$ cat src/rtl/stepdown_pkg.sv
// Shared phase encoding and parameter sanity helper for the step-down phase sequencer.
package stepdown_pkg;

    localparam int SD_CNT_W = 6;

    typedef enum logic [2:0] {OFF, TRI, DT_H, HS, DT_L, LS} sd_phase_e;

    function automatic bit sd_params_ok(input int cnt_w, input int dt_cyc, input int min_on,
                                        input int min_off, input int max_on);
        return (dt_cyc >= 1) && (dt_cyc < (1 << cnt_w)) &&
               (min_on >= 1) && (min_off >= 1) &&
               (max_on > min_on) && (max_on <= (1 << cnt_w));
    endfunction

endpackage

$ cat src/rtl/stepdown_phase_sequencer.sv
// Step-down phase sequencer: PWM request -> non-overlapping high/low-side enables.
// Optional diode emulation (LS -> TRI on zero cross) when STEPDOWN_ZCD_EN is defined.
//
// state | meaning
// OFF   | converter disabled or faulted, both switches off
// TRI   | enabled, both switches off, waiting for a PWM request
// DT_H  | dead time before high-side turn-on
// HS    | high-side on
// DT_L  | dead time before low-side turn-on
// LS    | low-side on
module stepdown_phase_sequencer
    import stepdown_pkg::*;
#(
    parameter int CNT_W   = SD_CNT_W,
    parameter int DT_CYC  = 3,
    parameter int MIN_ON  = 4,
    parameter int MIN_OFF = 4,
    parameter int MAX_ON  = 60
) (
    input  logic clk,
    input  logic rst,
    input  logic en_i,
    input  logic pwm_i,
    input  logic zc_i,
    input  logic fault_i,
    output logic hs_on_o,
    output logic ls_on_o,
    output logic tstate0_o,
    output logic tstate1_o,
    output logic fault_o
);

    localparam logic [CNT_W-1:0] DT_LAST      = CNT_W'(DT_CYC - 1);
    localparam logic [CNT_W-1:0] MIN_ON_LAST  = CNT_W'(MIN_ON - 1);
    localparam logic [CNT_W-1:0] MIN_OFF_LAST = CNT_W'(MIN_OFF - 1);
    localparam logic [CNT_W-1:0] MAX_ON_LAST  = CNT_W'(MAX_ON - 1);
    localparam logic [CNT_W-1:0] CNT_MAX      = '1;

    if (!sd_params_ok(CNT_W, DT_CYC, MIN_ON, MIN_OFF, MAX_ON)) begin : g_param_check
        $error("stepdown_phase_sequencer: illegal DT_CYC/MIN_ON/MIN_OFF/MAX_ON");
    end

    sd_phase_e        state_q, state_nxt;
    logic [CNT_W-1:0] cnt_q;
    logic             fault_q, fault_nxt;

`ifndef STEPDOWN_ZCD_EN
    logic unused_zc;
    assign unused_zc = zc_i;
`endif

    // cnt restarts on every phase change so each phase times itself from zero
    always_ff @(posedge clk or posedge rst) begin
        if (rst) begin
            state_q <= OFF;
            cnt_q   <= '0;
            fault_q <= 1'b0;
        end else begin
            state_q <= state_nxt;
            fault_q <= fault_nxt;
            if (state_nxt != state_q)
                cnt_q <= '0;
            else if (cnt_q != CNT_MAX)
                cnt_q <= cnt_q + CNT_W'(1);
        end
    end

    always_comb begin
        state_nxt = state_q;
        fault_nxt = fault_q;
        if (fault_i) begin
            state_nxt = OFF;
            fault_nxt = 1'b1;
        end else if (!en_i) begin
            state_nxt = OFF;
            fault_nxt = 1'b0;
        end else begin
            unique case (state_q)
                OFF:  if (!fault_q) state_nxt = TRI;
                TRI:  if (pwm_i) state_nxt = DT_H;
                DT_H: if (cnt_q == DT_LAST) state_nxt = HS;
                HS: begin
                    if (cnt_q == MAX_ON_LAST || (cnt_q >= MIN_ON_LAST && !pwm_i))
                        state_nxt = DT_L;
                end
                DT_L: if (cnt_q == DT_LAST) state_nxt = LS;
                LS: begin
                    if (cnt_q >= MIN_OFF_LAST && pwm_i)
                        state_nxt = DT_H;
`ifdef STEPDOWN_ZCD_EN
                    else if (cnt_q >= MIN_OFF_LAST && zc_i)
                        state_nxt = TRI;
`endif
                end
                default: state_nxt = OFF;
            endcase
        end
    end

    // outputs decode the state register only, so async reset clears them at once
    always_comb begin
        hs_on_o   = 1'b0;
        ls_on_o   = 1'b0;
        tstate0_o = 1'b0;
        tstate1_o = 1'b0;
        fault_o   = fault_q;
        case (state_q)
            HS: begin
                hs_on_o   = 1'b1;
                tstate0_o = 1'b1;
            end
            LS: begin
                ls_on_o   = 1'b1;
                tstate1_o = 1'b1;
            end
            default: ;
        endcase
    end

endmodule

$ cat config.mk
export PLATFORM = asap7
export DESIGN_NAME = stepdown_phase_sequencer
export DESIGN_NICKNAME = d
export VERILOG_FILES = /design/src/rtl/stepdown_pkg.sv /design/src/rtl/stepdown_phase_sequencer.sv
export SDC_FILE = /design/constraint.sdc
export NUM_CORES = 1
export LEC_CHECK = 0
export BUFFER_PORTS_ARGS = -buffer_cell BUFx4_ASAP7_75t_R
export CAP_MARGIN = 20
export CORE_MARGIN = 0.5
export CORE_UTILIZATION = 45
export CORNER = BC
export CTS_BUF_LIST = BUFx2_ASAP7_75t_R
export CTS_CLUSTER_DIAMETER = 15
export CTS_CLUSTER_SIZE = 28
export DETAILED_ROUTE_END_ITERATION = 10
export PLACE_DENSITY = 0.71
export RECOVER_POWER = 50
export SYNTH_ARGS = -nofsm -noshare
export SYNTH_HDL_FRONTEND = slang
export SYNTH_SLANG_ARGS = --single-unit
$ cat constraint.sdc
# times in ps, capacitances in fF
create_clock -name clk -period 395 [get_ports clk]
set_clock_uncertainty 15 [all_clocks]
set_input_delay 79 -clock clk [delete_from_list [all_inputs] [get_ports clk]]
set_output_delay 79 -clock clk [all_outputs]
set_load 1 [all_outputs]
# Word-level counts from Yosys, hierarchy flattened
# Index checks and enable logic that the tools add are counted.
word_totals:
  reg_bits: 10
  input_bits: 6
  out_inout_bits: 5
  elab_cells: 36
op_classes:
  n_addsub: 1
  magnitude_cmp: 1
  eq_ne: 10
  muxes: 15
  n_reduce_logical: 6
ops:
  columns: ["operator", "n"]
  rows:
  - ["$mux 3", 8]
  - ["$pmux 3 s6", 1]
  - ["$mux 6", 2]
  - ["$add 6x1->6 const B", 1]
  - ["$eq 3x2->1 const B", 2]
  - ["$eq 3x3->1 const B", 2]
  - ["$eq 6x2->1 const B", 1]
  - ["$eq 6x6->1 const B", 1]
  - ["$ge 6x2->1 const B", 1]
  - ["$ne 6x6->1 const B", 1]
  - ["$mux 1", 4]
  - ["$eq 3x1->1 const B", 1]
  - ["$logic_not 3->1", 1]
  - ["$ne 3x3->1", 1]
  - ["$logic_and 1x1->1", 2]
  - ["$ne 2x1->1 const B", 1]
  - ["$reduce_bool 2->1", 1]
  - ["$logic_not 1->1", 1]
  - ["$logic_or 1x1->1", 1]

# Longest topological paths before layout
# Gate-level depths: netlist (run 1).
depth:
  word_depth: 9
  ltp_mapped: 7
  mapped_depth_nobuf: 6

# Worst setup path before layout (run 1)
# No wires, ideal clock.
synth_timing:
  path_kind: "register -> register"
  start: "reg cnt_q[5]"
  end: "reg cnt_q[0]"
  setup_ps: 14.9
  t_arrival_ps: 203.8
  required_time_ps: 365.1
  setup_slack_ps: 161.3
  stages_incl_launch_ff: 7
  n_path_buf: 0
  period_less_slack_ps: 233.7
  cell_sequence: "DFFASRHQNx1 > OR4x1 > OR4x1 > AO32x1 > OA31x2 > OAI22x1 > AND4x2"
synth_between:
  elab_chain_len: 9
  word_cells_on_any_way: 17
  cone_classes: "1 x order compare; 4 x eq/ne; 8 x mux; 4 x reduce/logical"
synth_rtl:
  columns: ["element", "line", "rtl"]
  rows:
  - ["start: declaration", "stepdown_phase_sequencer.sv:44", "logic [CNT_W-1:0] cnt_q;"]
  - ["start signal: assignment", "stepdown_phase_sequencer.sv:64", "cnt_q <= cnt_q + CNT_W'(1);"]
  - ["$ge 6x2->1", "stepdown_phase_sequencer.sv:83, stepdown_phase_sequencer.sv:88", null]
  - ["$logic_and 1x1->1", "stepdown_phase_sequencer.sv:83", "if (cnt_q == MAX_ON_LAST || (cnt_q >= MIN_ON_LAST && !pwm_i))"]
  - ["$logic_or 1x1->1", "stepdown_phase_sequencer.sv:83", null]
  - ["$mux 3", "stepdown_phase_sequencer.sv:83", null]
  - ["$pmux 3 s6", "stepdown_phase_sequencer.sv:78", "unique case (state_q)"]
  - ["$mux 3", "stepdown_phase_sequencer.sv:74", "end else if (!en_i) begin"]
  - ["$mux 3", "stepdown_phase_sequencer.sv:71", "if (fault_i) begin"]
  - ["$ne 3x3->1", "stepdown_phase_sequencer.sv:61", "if (state_nxt != state_q)"]
  - ["$mux 6 or $reduce_bool 2->1 (tied branches)", null, null]
# Parallel ways exist; a longest one is shown, timed or not.
# A chain may end at the register's enable or synchronous reset.

# Final worst setup path (run 1)
layout_timing:
  start: "reg state_q[1]"
  end: "out tstate0_o"
layout_between:
  elab_chain_len: 2
layout_rtl:
  columns: ["element", "line", "rtl"]
  rows:
  - ["start: declaration", "stepdown_phase_sequencer.sv:43", "sd_phase_e state_q, state_nxt;"]
  - ["start signal: assignment", "stepdown_phase_sequencer.sv:59", "state_q <= state_nxt;"]
  - ["$eq 3x2->1", "stepdown_phase_sequencer.sv:107", "case (state_q)"]
  - ["$mux 1", "stepdown_phase_sequencer.sv:107", null]
  - ["end: declaration", "stepdown_phase_sequencer.sv:28", "output logic tstate0_o,"]
# No other way between the ends.

==> results of run 1 <==
==> per-stage QoR <==
stage	cell area (um^2)	setup slack (ps)	total power (W)	utilization, %
after detailed placement	12.9	136	0.000129	54.6
after CTS	13.1	140	0.000151	55.5
final	13.1	138	0.000150	55.4
after floorplan	11.4	161	0.000129	-
after global routing	13.1	133	0.000156	55.4
after global placement	12.9	136	0.000128	54.6
==> registers in the layout, indices dropped and copies added (netlist names) <==
register,count
cnt_q,6
state_q,3
fault_o,1
==> worst max-delay path by stage <==
stage | start | end | slack (ps) | cells past startpoint
after floorplan | cnt_q[5] | cnt_q[0] | 161 | 6
after global placement | pwm_i | cnt_q[5] | 136 | 6
after detailed placement | pwm_i | cnt_q[0] | 136 | 6
after CTS | state_q[1] | tstate0_o | 140 | 3
after global routing | state_q[1] | tstate0_o | 133 | 3
final | state_q[1] | tstate0_o | 138 | 3
==> cell usage in the layout (no fill, tap or decap), types with 2 or more instances in the layout <==
cell type    count
NOR2x1           3
OAI21x1          2
OR4x1            3
OA211x2          3
AND4x1           3
BUFx4            9
AND4x2           4
OR3x1            3
AND2x2           2
BUFx2            3
TIEHIx1         10
DFFASRHQNx1     10
AND5x1           2
OR2x2            2
AND5x2           2
NAND2x1          6
AND3x1           2
OA21x2           3
INVx1           10
AO21x1           4
==> power by group through the flow <==
| stage | Sequential, W | Clock, W | Combinational (W) |
|---|---|---|---|
| final | 0.0000632 | 0.0000223 | 0.0000645 |
| after CTS | 0.0000630 | 0.0000226 | 0.0000656 |
| after detailed placement | 0.0000635 | 0 | 0.0000652 |
| after global routing | 0.0000643 | 0.0000237 | 0.0000675 |
| after global placement | 0.0000634 | 0 | 0.0000645 |
| after floorplan | 0.0000585 | 0 | 0.0000700 |
==> routing by layer <==
metal,up-vias,track usage [%],share of wire [%]
M3,40,13.5,51
M4,12,2.08,6.2
M5,0,3.03,2.8
M2,436,15.8,39
M1,313,-,-
M7,-,0,0
M6,0,0,0
==> logic make-up after synthesis <==
family          synth area share, %
simple gates                   35.7
compound gates                 19.2
buf+inv                        8.75
flops                          34.5
xor+xnor                       1.46
other cells                   0.398
==> layout make-up <==
| cell class | instances | area [um^2] |
|---|---|---|
| Tie cell | 10 | 0.437 |
| Tap cell | 36 | 1.05 |
| Timing Repair Buffer | 9 | 0.919 |
| Inverter | 11 | 0.496 |
| Fill cell | 133 | 10.5 |
| Sequential cell | 10 | 3.79 |
| Multi-Input combinational cell | 54 | 6.18 |
| Clock buffer | 3 | 0.219 |
==> worst max-delay path, stage by stage, from the launching register on <==
cell,delay [ps]
DFFASRHQNx1,69
OR2x2,31
NOR2x1,11
BUFx4,20
==> results_dict.tcl, run 1 <==
set metrics [dict create \
    status "finished clean" \
    clkTransAtPathRegs_ps 13 \
    yosysUniqueCellTypes 32 \
    drive_gt1_share_pct 35.1 \
    gp_congestion 0.476 \
    vdd_drop_max_uv 2510 \
    synth_common_cells "DFFASRHQNx1, INVx1, NAND2x1" \
    numCtsBuffers 3 \
    viasPerCell 6.02 \
    nets 105 \
    die_y_um 5.94 \
    cts_tree "built" \
    clk_latency_ps 28 \
    hold_path.class "reg -> reg" \
    synth-seq-cells 10 \
    vias 801 \
    postSynthCellCount 81 \
    drt_iter0_markers 2 \
    p_clk_share_pct 14.9 \
    timing.rr.start "cnt_q[4]" \
    synthTopCellsByArea "DFFASRHQNx1, AND5x2, AND4x2" \
    cts.sinks 10 \
    timing.final.max_slew_violations 0 \
    synth_top_area_cell "DFFASRHQNx1" \
    crit_path_start_kind "flip-flop" \
    drt-pass1-iter-count 2 \
    critical_path_class "reg -> out" \
    grt_usage_pct 7.00 \
    syn_area_um2 11.0 \
    die_x_um 5.94 \
    max_freq_mhz 3900 \
    wl_m3_um 90 \
    drt-wirelength-per-cell_um 1.33 \
    cts_buffer_depth 2 \
    cts_max_level 1 \
    hp-start "fault_o" \
    cts-root-buf "BUFx2" \
    reg2reg_depth 6 \
    grt_max_degree 13 \
    finalSetupViolCount 0 \
    hold-path-cell-count 2 \
    start_util_pct 46.5 \
    post-cts-setup-buffers 0 \
    p_leak_nw 6.85 \
    diodes 0 \
    synth_top_area_share_pct 34.5 \
    rsz0062_at_grt "no" \
    drtAntennaViolNets 0 \
    postSynthAreaPerCell_um2 0.136 \
    port_buffers 9 \
    hold_buffers 0 \
    max-slew-margin-rel_pct 77.2 \
    finalSetupTns_ps 0 \
    synthArstFlopShare_pct 100 \
    wl_m2_um 69 \
    combPwrFrac_pct 43.0 \
    seq_area_frac_synth_pct 34.5 \
    routed_wl_um 177 \
    seqPwrFrac_pct 42.1 \
    yosysWarnings 1 \
    critPathMaxFanout 12 \
    power_switching_w 0.0000591 \
    r2r_slack_ps 140 \
    whs_ps 37.5 \
    worstHoldEndpoint "fault_o" \
    route.m4.wl_um 11 \
    syn_to_final_growth_pct 19.1 \
    drc_errors 0 \
    period_share_pct 65.0 \
    post-route-min-period_ps 257 \
    p_int_w 0.0000909 \
    dpl.hpwl_um 132 \
    cp-end-kind "output port" \
    core_um2 23.6 \
    worstMarginPinSlew_ps 72.8 \
    grt_pass1_wl_um 301 \
    ys.flop_type "DFFASRHQNx1" \
    p_sw_share_pct 39.4 \
    cap_violations 0 \
    cts.repair.resized 0 \
    cp.required_ps 301 \
    r2r-end "cnt_q[0]" \
    dp_cells 130 \
    instances_no_fill 133 \
    ios 11 \
    fp.dieArea_um2 35.3 \
    rows 18 \
    hold_viol_final 0 \
    grt_pass1_vias 741 \
    grt-ovfl-total 0 \
    cp.arrival_ps 163 \
    p_per_area_nw_per_um2 11500 \
]
No activity file was read; power rests on OpenSTA's default activity.
==> run 2: changes to the inputs <==
==> constraint.sdc (replaced) <==
# times in ps, capacitances in fF
create_clock -name clk -period 250 [get_ports clk]
set_clock_uncertainty 15 [all_clocks]
set_input_delay 50 -clock clk [delete_from_list [all_inputs] [get_ports clk]]
set_output_delay 50 -clock clk [all_outputs]
set_load 1 [all_outputs]
==> run 2 against run 1 <==
Non-clock buffer count rose by 8; clock power is 53% higher; sequential cell count is the same; critical path type is now reg -> reg; critical endpoint is now cnt_q[3]; largest power group unchanged.
==> results_dict.tcl, run 2 (synthesis results as in run 1) <==
set metrics [dict create \
    fillCellCount 143 \
    pre_cts_ws_ps 8.50 \
    finalSetupViolCount 0 \
    cp-end-kind "flip-flop" \
    hold_buffers 0 \
    ios 11 \
    numCtsBuffers 3 \
    worstSetupStartpoint "cnt_q[0]" \
    cts.repair.resized 0 \
    period_share_pct 97.6 \
    r2r_slack_ps 6 \
    die_y_um 5.94 \
    rows 18 \
    hold_viol_final 0 \
    crit_chain "OR4x1 > OR4x1 > AO32x1 > OA31x2 > OAI22x1 > AND4x2" \
    post-cts-setup-buffers 0 \
    port_buffers 9 \
    rsz0062_at_grt "no" \
    grt-ovfl-total 0 \
    drive_gt1_share_pct 41.0 \
    top_register "cnt_q" \
    core_um2 23.6 \
    p_leak_nw 7.78 \
    timing.rr.start "cnt_q[0]" \
    timing.final.max_slew_violations 0 \
    hold_path.class "in -> async" \
    viasPerCell 5.94 \
    p_per_area_nw_per_um2 18700 \
    cts.sinks 10 \
    critPathSlowestCell "DFFASRHQNx1" \
    finalSetupTns_ps 0 \
    routed_wl_um 189 \
    cts_buffer_depth 2 \
    slowest_delay_ps 53 \
    final_core_util_pct 58.5 \
    grt_pass1_vias 787 \
    drtAntennaViolNets 0 \
    grt_max_degree 11 \
    cts_tree "built" \
    grt_pass1_wl_um 316 \
    fin_ws_ps 6.08 \
    max-slew-margin-rel_pct 82.1 \
    syn_to_final_growth_pct 25.6 \
    final_cell_mix "INVx1, DFFASRHQNx1, TIEHIx1, BUFx4, BUFx3" \
    clk_latency_ps 28 \
    cp.arrival_ps 244 \
    max_freq_mhz 4100 \
    grt_usage_pct 7.00 \
    drt-pass1-iter-count 2 \
    drt-wirelength-per-cell_um 1.34 \
    gp_congestion 0.482 \
    cts-root-buf "BUFx2" \
    cap_violations 0 \
    crit_path_start_kind "flip-flop" \
    drc_errors 0 \
    status "finished clean" \
    die_x_um 5.94 \
    dpl.hpwl_um 153 \
    nets 113 \
    post-route-min-period_ps 244 \
    fp.dieArea_um2 35.3 \
    drt_iter0_markers 23 \
    vias 838 \
    cts_max_level 1 \
    vdd_drop_max_uv 5060 \
    clkTransAtPathRegs_ps 13 \
    critical_path_class "reg -> reg" \
    critPathMaxFanout 6 \
    start_util_pct 46.5 \
    diodes 0 \
    cp.required_ps 250 \
    worstMarginPinSlew_ps 57.1 \
    largest_register_ffs 6 \
    crit_top_cell "OR4x1" \
]
## run 2: changes by cell type in the layout (fill, tap and decap cells not counted), sizes merged
| cell | before | now |
|---|---|---|
| BUF | 12 | 20 |
## run 2: layer usage
layer | wire, um | track usage (%) | vias to the layer above | share of wire [%]
M1 | - | - | 329 | -
M2 | 68 | 15.8 | 461 | 36
M3 | 103 | 14.9 | 40 | 54
M4 | 15 | 1.83 | 8 | 7.9
M5 | 3 | 1.39 | 0 | 1.6
M6 | 0 | 0 | 0 | 0
M7 | 0 | 0 | - | 0
## run 2: cell type report
class                           instances  area (um^2)  share of cell area, %
Clock buffer                            3        0.219                   1.58
Timing Repair Buffer                   17         1.62                   11.7
Multi-Input combinational cell         54         6.20                   44.9
Inverter                               11        0.496                   3.59
Tie cell                               10        0.437                   3.17
Sequential cell                        10         3.79                   27.5
Tap cell                               36         1.05                   7.60
## run 2: path summary, 6_finish.rpt
kind | to | cells past startpoint
setup / recovery | cnt_q[3] | 6
hold / removal | cnt_q[5] | 2
setup reg to reg | cnt_q[3] | 6
hold reg to reg | fault_o | 2
max in group asynchronous | cnt_q[0] | 2
min in group clk | fault_o | 2
## run 2: worst max-delay path, delay by kind of cell, from the launching register on
| kind | cells | cell delay [ps] |
|---|---|---|
| simple gates | 3 | 94 |
| compound gates | 3 | 67 |
| flops | 1 | 53 |
## run 2: metrics by stage
stage,instances,cell area [um^2],total power (W),hold slack (ps)
6_report,141,13.8,0.000258,23.2
5_1_grt,141,13.8,0.000266,24.3
4_1_cts,141,13.8,0.000258,23.9
3_5_place_dp,138,13.6,0.000224,37.7
3_3_place_gp,138,13.6,0.000222,36.4
2_1_floorplan,90,11.4,0.000203,33.1
## run 2: power by group
group          internal, W  switching [W]
clock network    0.0000161      0.0000180
logic            0.0000747      0.0000648
registers        0.0000703      0.0000140
==> run 3: changes to the inputs <==
--- a/config.mk
+++ b/config.mk
@@ -7,14 +7,17 @@
 export LEC_CHECK = 0
 export BUFFER_PORTS_ARGS = -buffer_cell BUFx4_ASAP7_75t_R
 export CAP_MARGIN = 20
+export CELL_PAD_IN_SITES_DETAIL_PLACEMENT = 0
+export CELL_PAD_IN_SITES_GLOBAL_PLACEMENT = 1
 export CORE_MARGIN = 0.5
-export CORE_UTILIZATION = 45
+export CORE_UTILIZATION = 42
 export CORNER = BC
 export CTS_BUF_LIST = BUFx2_ASAP7_75t_R
 export CTS_CLUSTER_DIAMETER = 15
 export CTS_CLUSTER_SIZE = 28
 export DETAILED_ROUTE_END_ITERATION = 10
-export PLACE_DENSITY = 0.71
+export GPL_TIMING_DRIVEN = 0
+export PLACE_DENSITY = 0.83
 export RECOVER_POWER = 50
 export SYNTH_ARGS = -nofsm -noshare
 export SYNTH_HDL_FRONTEND = slang
==> constraint.sdc (replaced) <==
# times in ps, capacitances in fF
create_clock -name clk -period 220 [get_ports clk]
set_clock_uncertainty 15 [all_clocks]
set_input_delay 44 -clock clk [delete_from_list [all_inputs] [get_ports clk]]
set_output_delay 44 -clock clk [all_outputs]
set_load 1 [all_outputs]
==> run 3 against run 2 <==
The flow now finishes with violations (setup timing); fmax increased by 2.4%; clock power increased by 29%; critical path type unchanged; first-iteration DRC count decreased by 87%; sequential power increased by 21%; hold slack got worse by 6.8 ps; via count increased by 4.3%; combinational power increased by 9%; critical endpoint is now cnt_q[5]; global-route usage increased by 0.65 points; core utilization increased by 0.53 points; critical path depth increased by 1; power increased by 16%; final cell count increased by 5.0%.
==> results_dict.tcl, run 3 (synthesis results as in run 1) <==
set metrics [dict create \
    crit_path_start_kind "flip-flop" \
    cts_buffer_depth 2 \
    grt-ovfl-total 0 \
    grt_pass1_vias 829 \
    whs_ps 16.4 \
    fin_ws_ps -18.3 \
    top_register "cnt_q" \
    post-route-min-period_ps 238 \
    grt_use_m4_pct 2.84 \
    rsz0062_at_grt "yes" \
    start_util_pct 44.6 \
    drt-pass1-iter-count 2 \
    viasPerCell 5.91 \
    violations "setup timing" \
    timing.rr.start "cnt_q[3]" \
    nets 119 \
    worstMarginPinSlew_ps 61.4 \
    finalSetupViolCount 6 \
    final_common_cell "BUFx3" \
    cp.required_ps 222 \
    die_y_um 6.12 \
    drive_gt1_share_pct 47.3 \
    cp-end-kind "flip-flop" \
    cap_violations 0 \
    p_per_area_nw_per_um2 20500 \
    r2r-end "cnt_q[5]" \
    hold_buffers 0 \
    wl_m3_um 101 \
    drt_iter0_markers 3 \
    max_freq_mhz 4200 \
    grt_usage_pct 7.65 \
    timing.final.max_slew_violations 0 \
    r2r_slack_ps -18 \
    largest_register_ffs 6 \
    p_leak_nw 8.76 \
    busiest_layer "M2" \
    hold_path.class "in -> async" \
    critPathMaxFanout 6 \
    final_area_um2 14.6 \
    drtAntennaViolNets 0 \
    clk_latency_ps 29 \
    syn_to_final_growth_pct 32.4 \
    ios 11 \
    vias 874 \
    finalSetupTns_ps -106 \
    wl_m2_um 84 \
    pre_cts_ws_ps -27.0 \
    final_core_util_pct 59.0 \
    final_cell_mix "BUFx3, DFFASRHQNx1, TIEHIx1, INVx1, BUFx4" \
    cts.sinks 10 \
    grt_util_m3_pct 15.8 \
    numCtsBuffers 3 \
    max-slew-margin-rel_pct 80.8 \
    route.m4.wl_um 17 \
    critical_path_class "reg -> reg" \
    drt-wirelength-per-cell_um 1.39 \
    port_buffers 9 \
    cp.arrival_ps 241 \
    cts-root-buf "BUFx2" \
    routed_wl_um 206 \
    period_share_pct 108 \
    core_um2 24.7 \
    fp.dieArea_um2 37.4 \
    cts_tree "built" \
    rows 18 \
    die_x_um 6.12 \
    dpl.hpwl_um 147 \
    hold_viol_final 0 \
    m2_usage_pct 17.7 \
    clkTransAtPathRegs_ps 15 \
    drc_errors 0 \
    grt_max_degree 11 \
    gp_congestion 0.480 \
    diodes 0 \
    status "complete, but fails checks" \
    grt_pass1_wl_um 347 \
    reg2reg_depth 7 \
    placed_cell_area_um2 13.4 \
    vdd_drop_max_uv 9530 \
    cts_max_level 1 \
]
==> run 3: cell count changes in the layout (fill, tap and decap cells not counted), sizes merged <==
cell,before,now
BUF,20,26
INV,11,12
==> run 3: worst max path at each step <==
stage	depth (start not counted)	slack, ps	to	start
floorplan	7	-12	cnt_q[0]	cnt_q[4]
global placement	7	-25	cnt_q[3]	cnt_q[1]
detailed placement	7	-27	cnt_q[0]	cnt_q[1]
CTS	7	-21	cnt_q[0]	cnt_q[4]
global route	7	-25	cnt_q[5]	cnt_q[3]
finish	7	-18	cnt_q[5]	cnt_q[3]
==> run 3: timing repair <==
| item | 4_1_cts | 5_1_grt |
|---|---|---|
| endpoints found under the setup margin | 8 | 8 |
| pin swaps | 6 | 7 |
| setup buffers | 7 | 4 |
| gates resized for setup | 0 | 5 |
==> run 3: area by class of cell <==
cell class / instances / area (um^2)
fillers: 146 / 10.1
multi-input cells: 54 / 6.31
flip-flops and latches: 10 / 3.79
repair buffers: 20 / 1.91
well taps: 36 / 1.05
inverters: 11 / 0.510
tie cells: 10 / 0.437
plain buffers: 3 / 0.262
clock buffers: 3 / 0.219
clock inverters: 1 / 0.0583
==> run 3: stage by stage <==
| step | instances | power, W |
|---|---|---|
| after floorplan | 90 | 0.000231 |
| after global routing | 148 | 0.000307 |
| after global placement | 135 | 0.000245 |
| final | 148 | 0.000298 |
| after detailed placement | 135 | 0.000247 |
| after CTS | 145 | 0.000301 |
==> run 3: critical path, cell delays in order (launching register included) <==
cell         delay [ps]
DFFASRHQNx1          54
AND4x2               38
AO21x1               15
AO32x1               23
BUFx3                16
AOI21x1               8
OAI22x1              24
AND4x2               32
==> run 3: metal layers <==
layer | share of wire [%] | up-vias
M2 | 41 | 484
M4 | 8.3 | 8
M1 | - | 342
M5 | 0.97 | 0
M3 | 49 | 40
M6 | 0 | 0
M7 | 0 | -
==> run 3: power by group <==
part           internal (W)  switching, W
sequential        0.0000799     0.0000217
combinational     0.0000837     0.0000687
clock             0.0000197     0.0000244
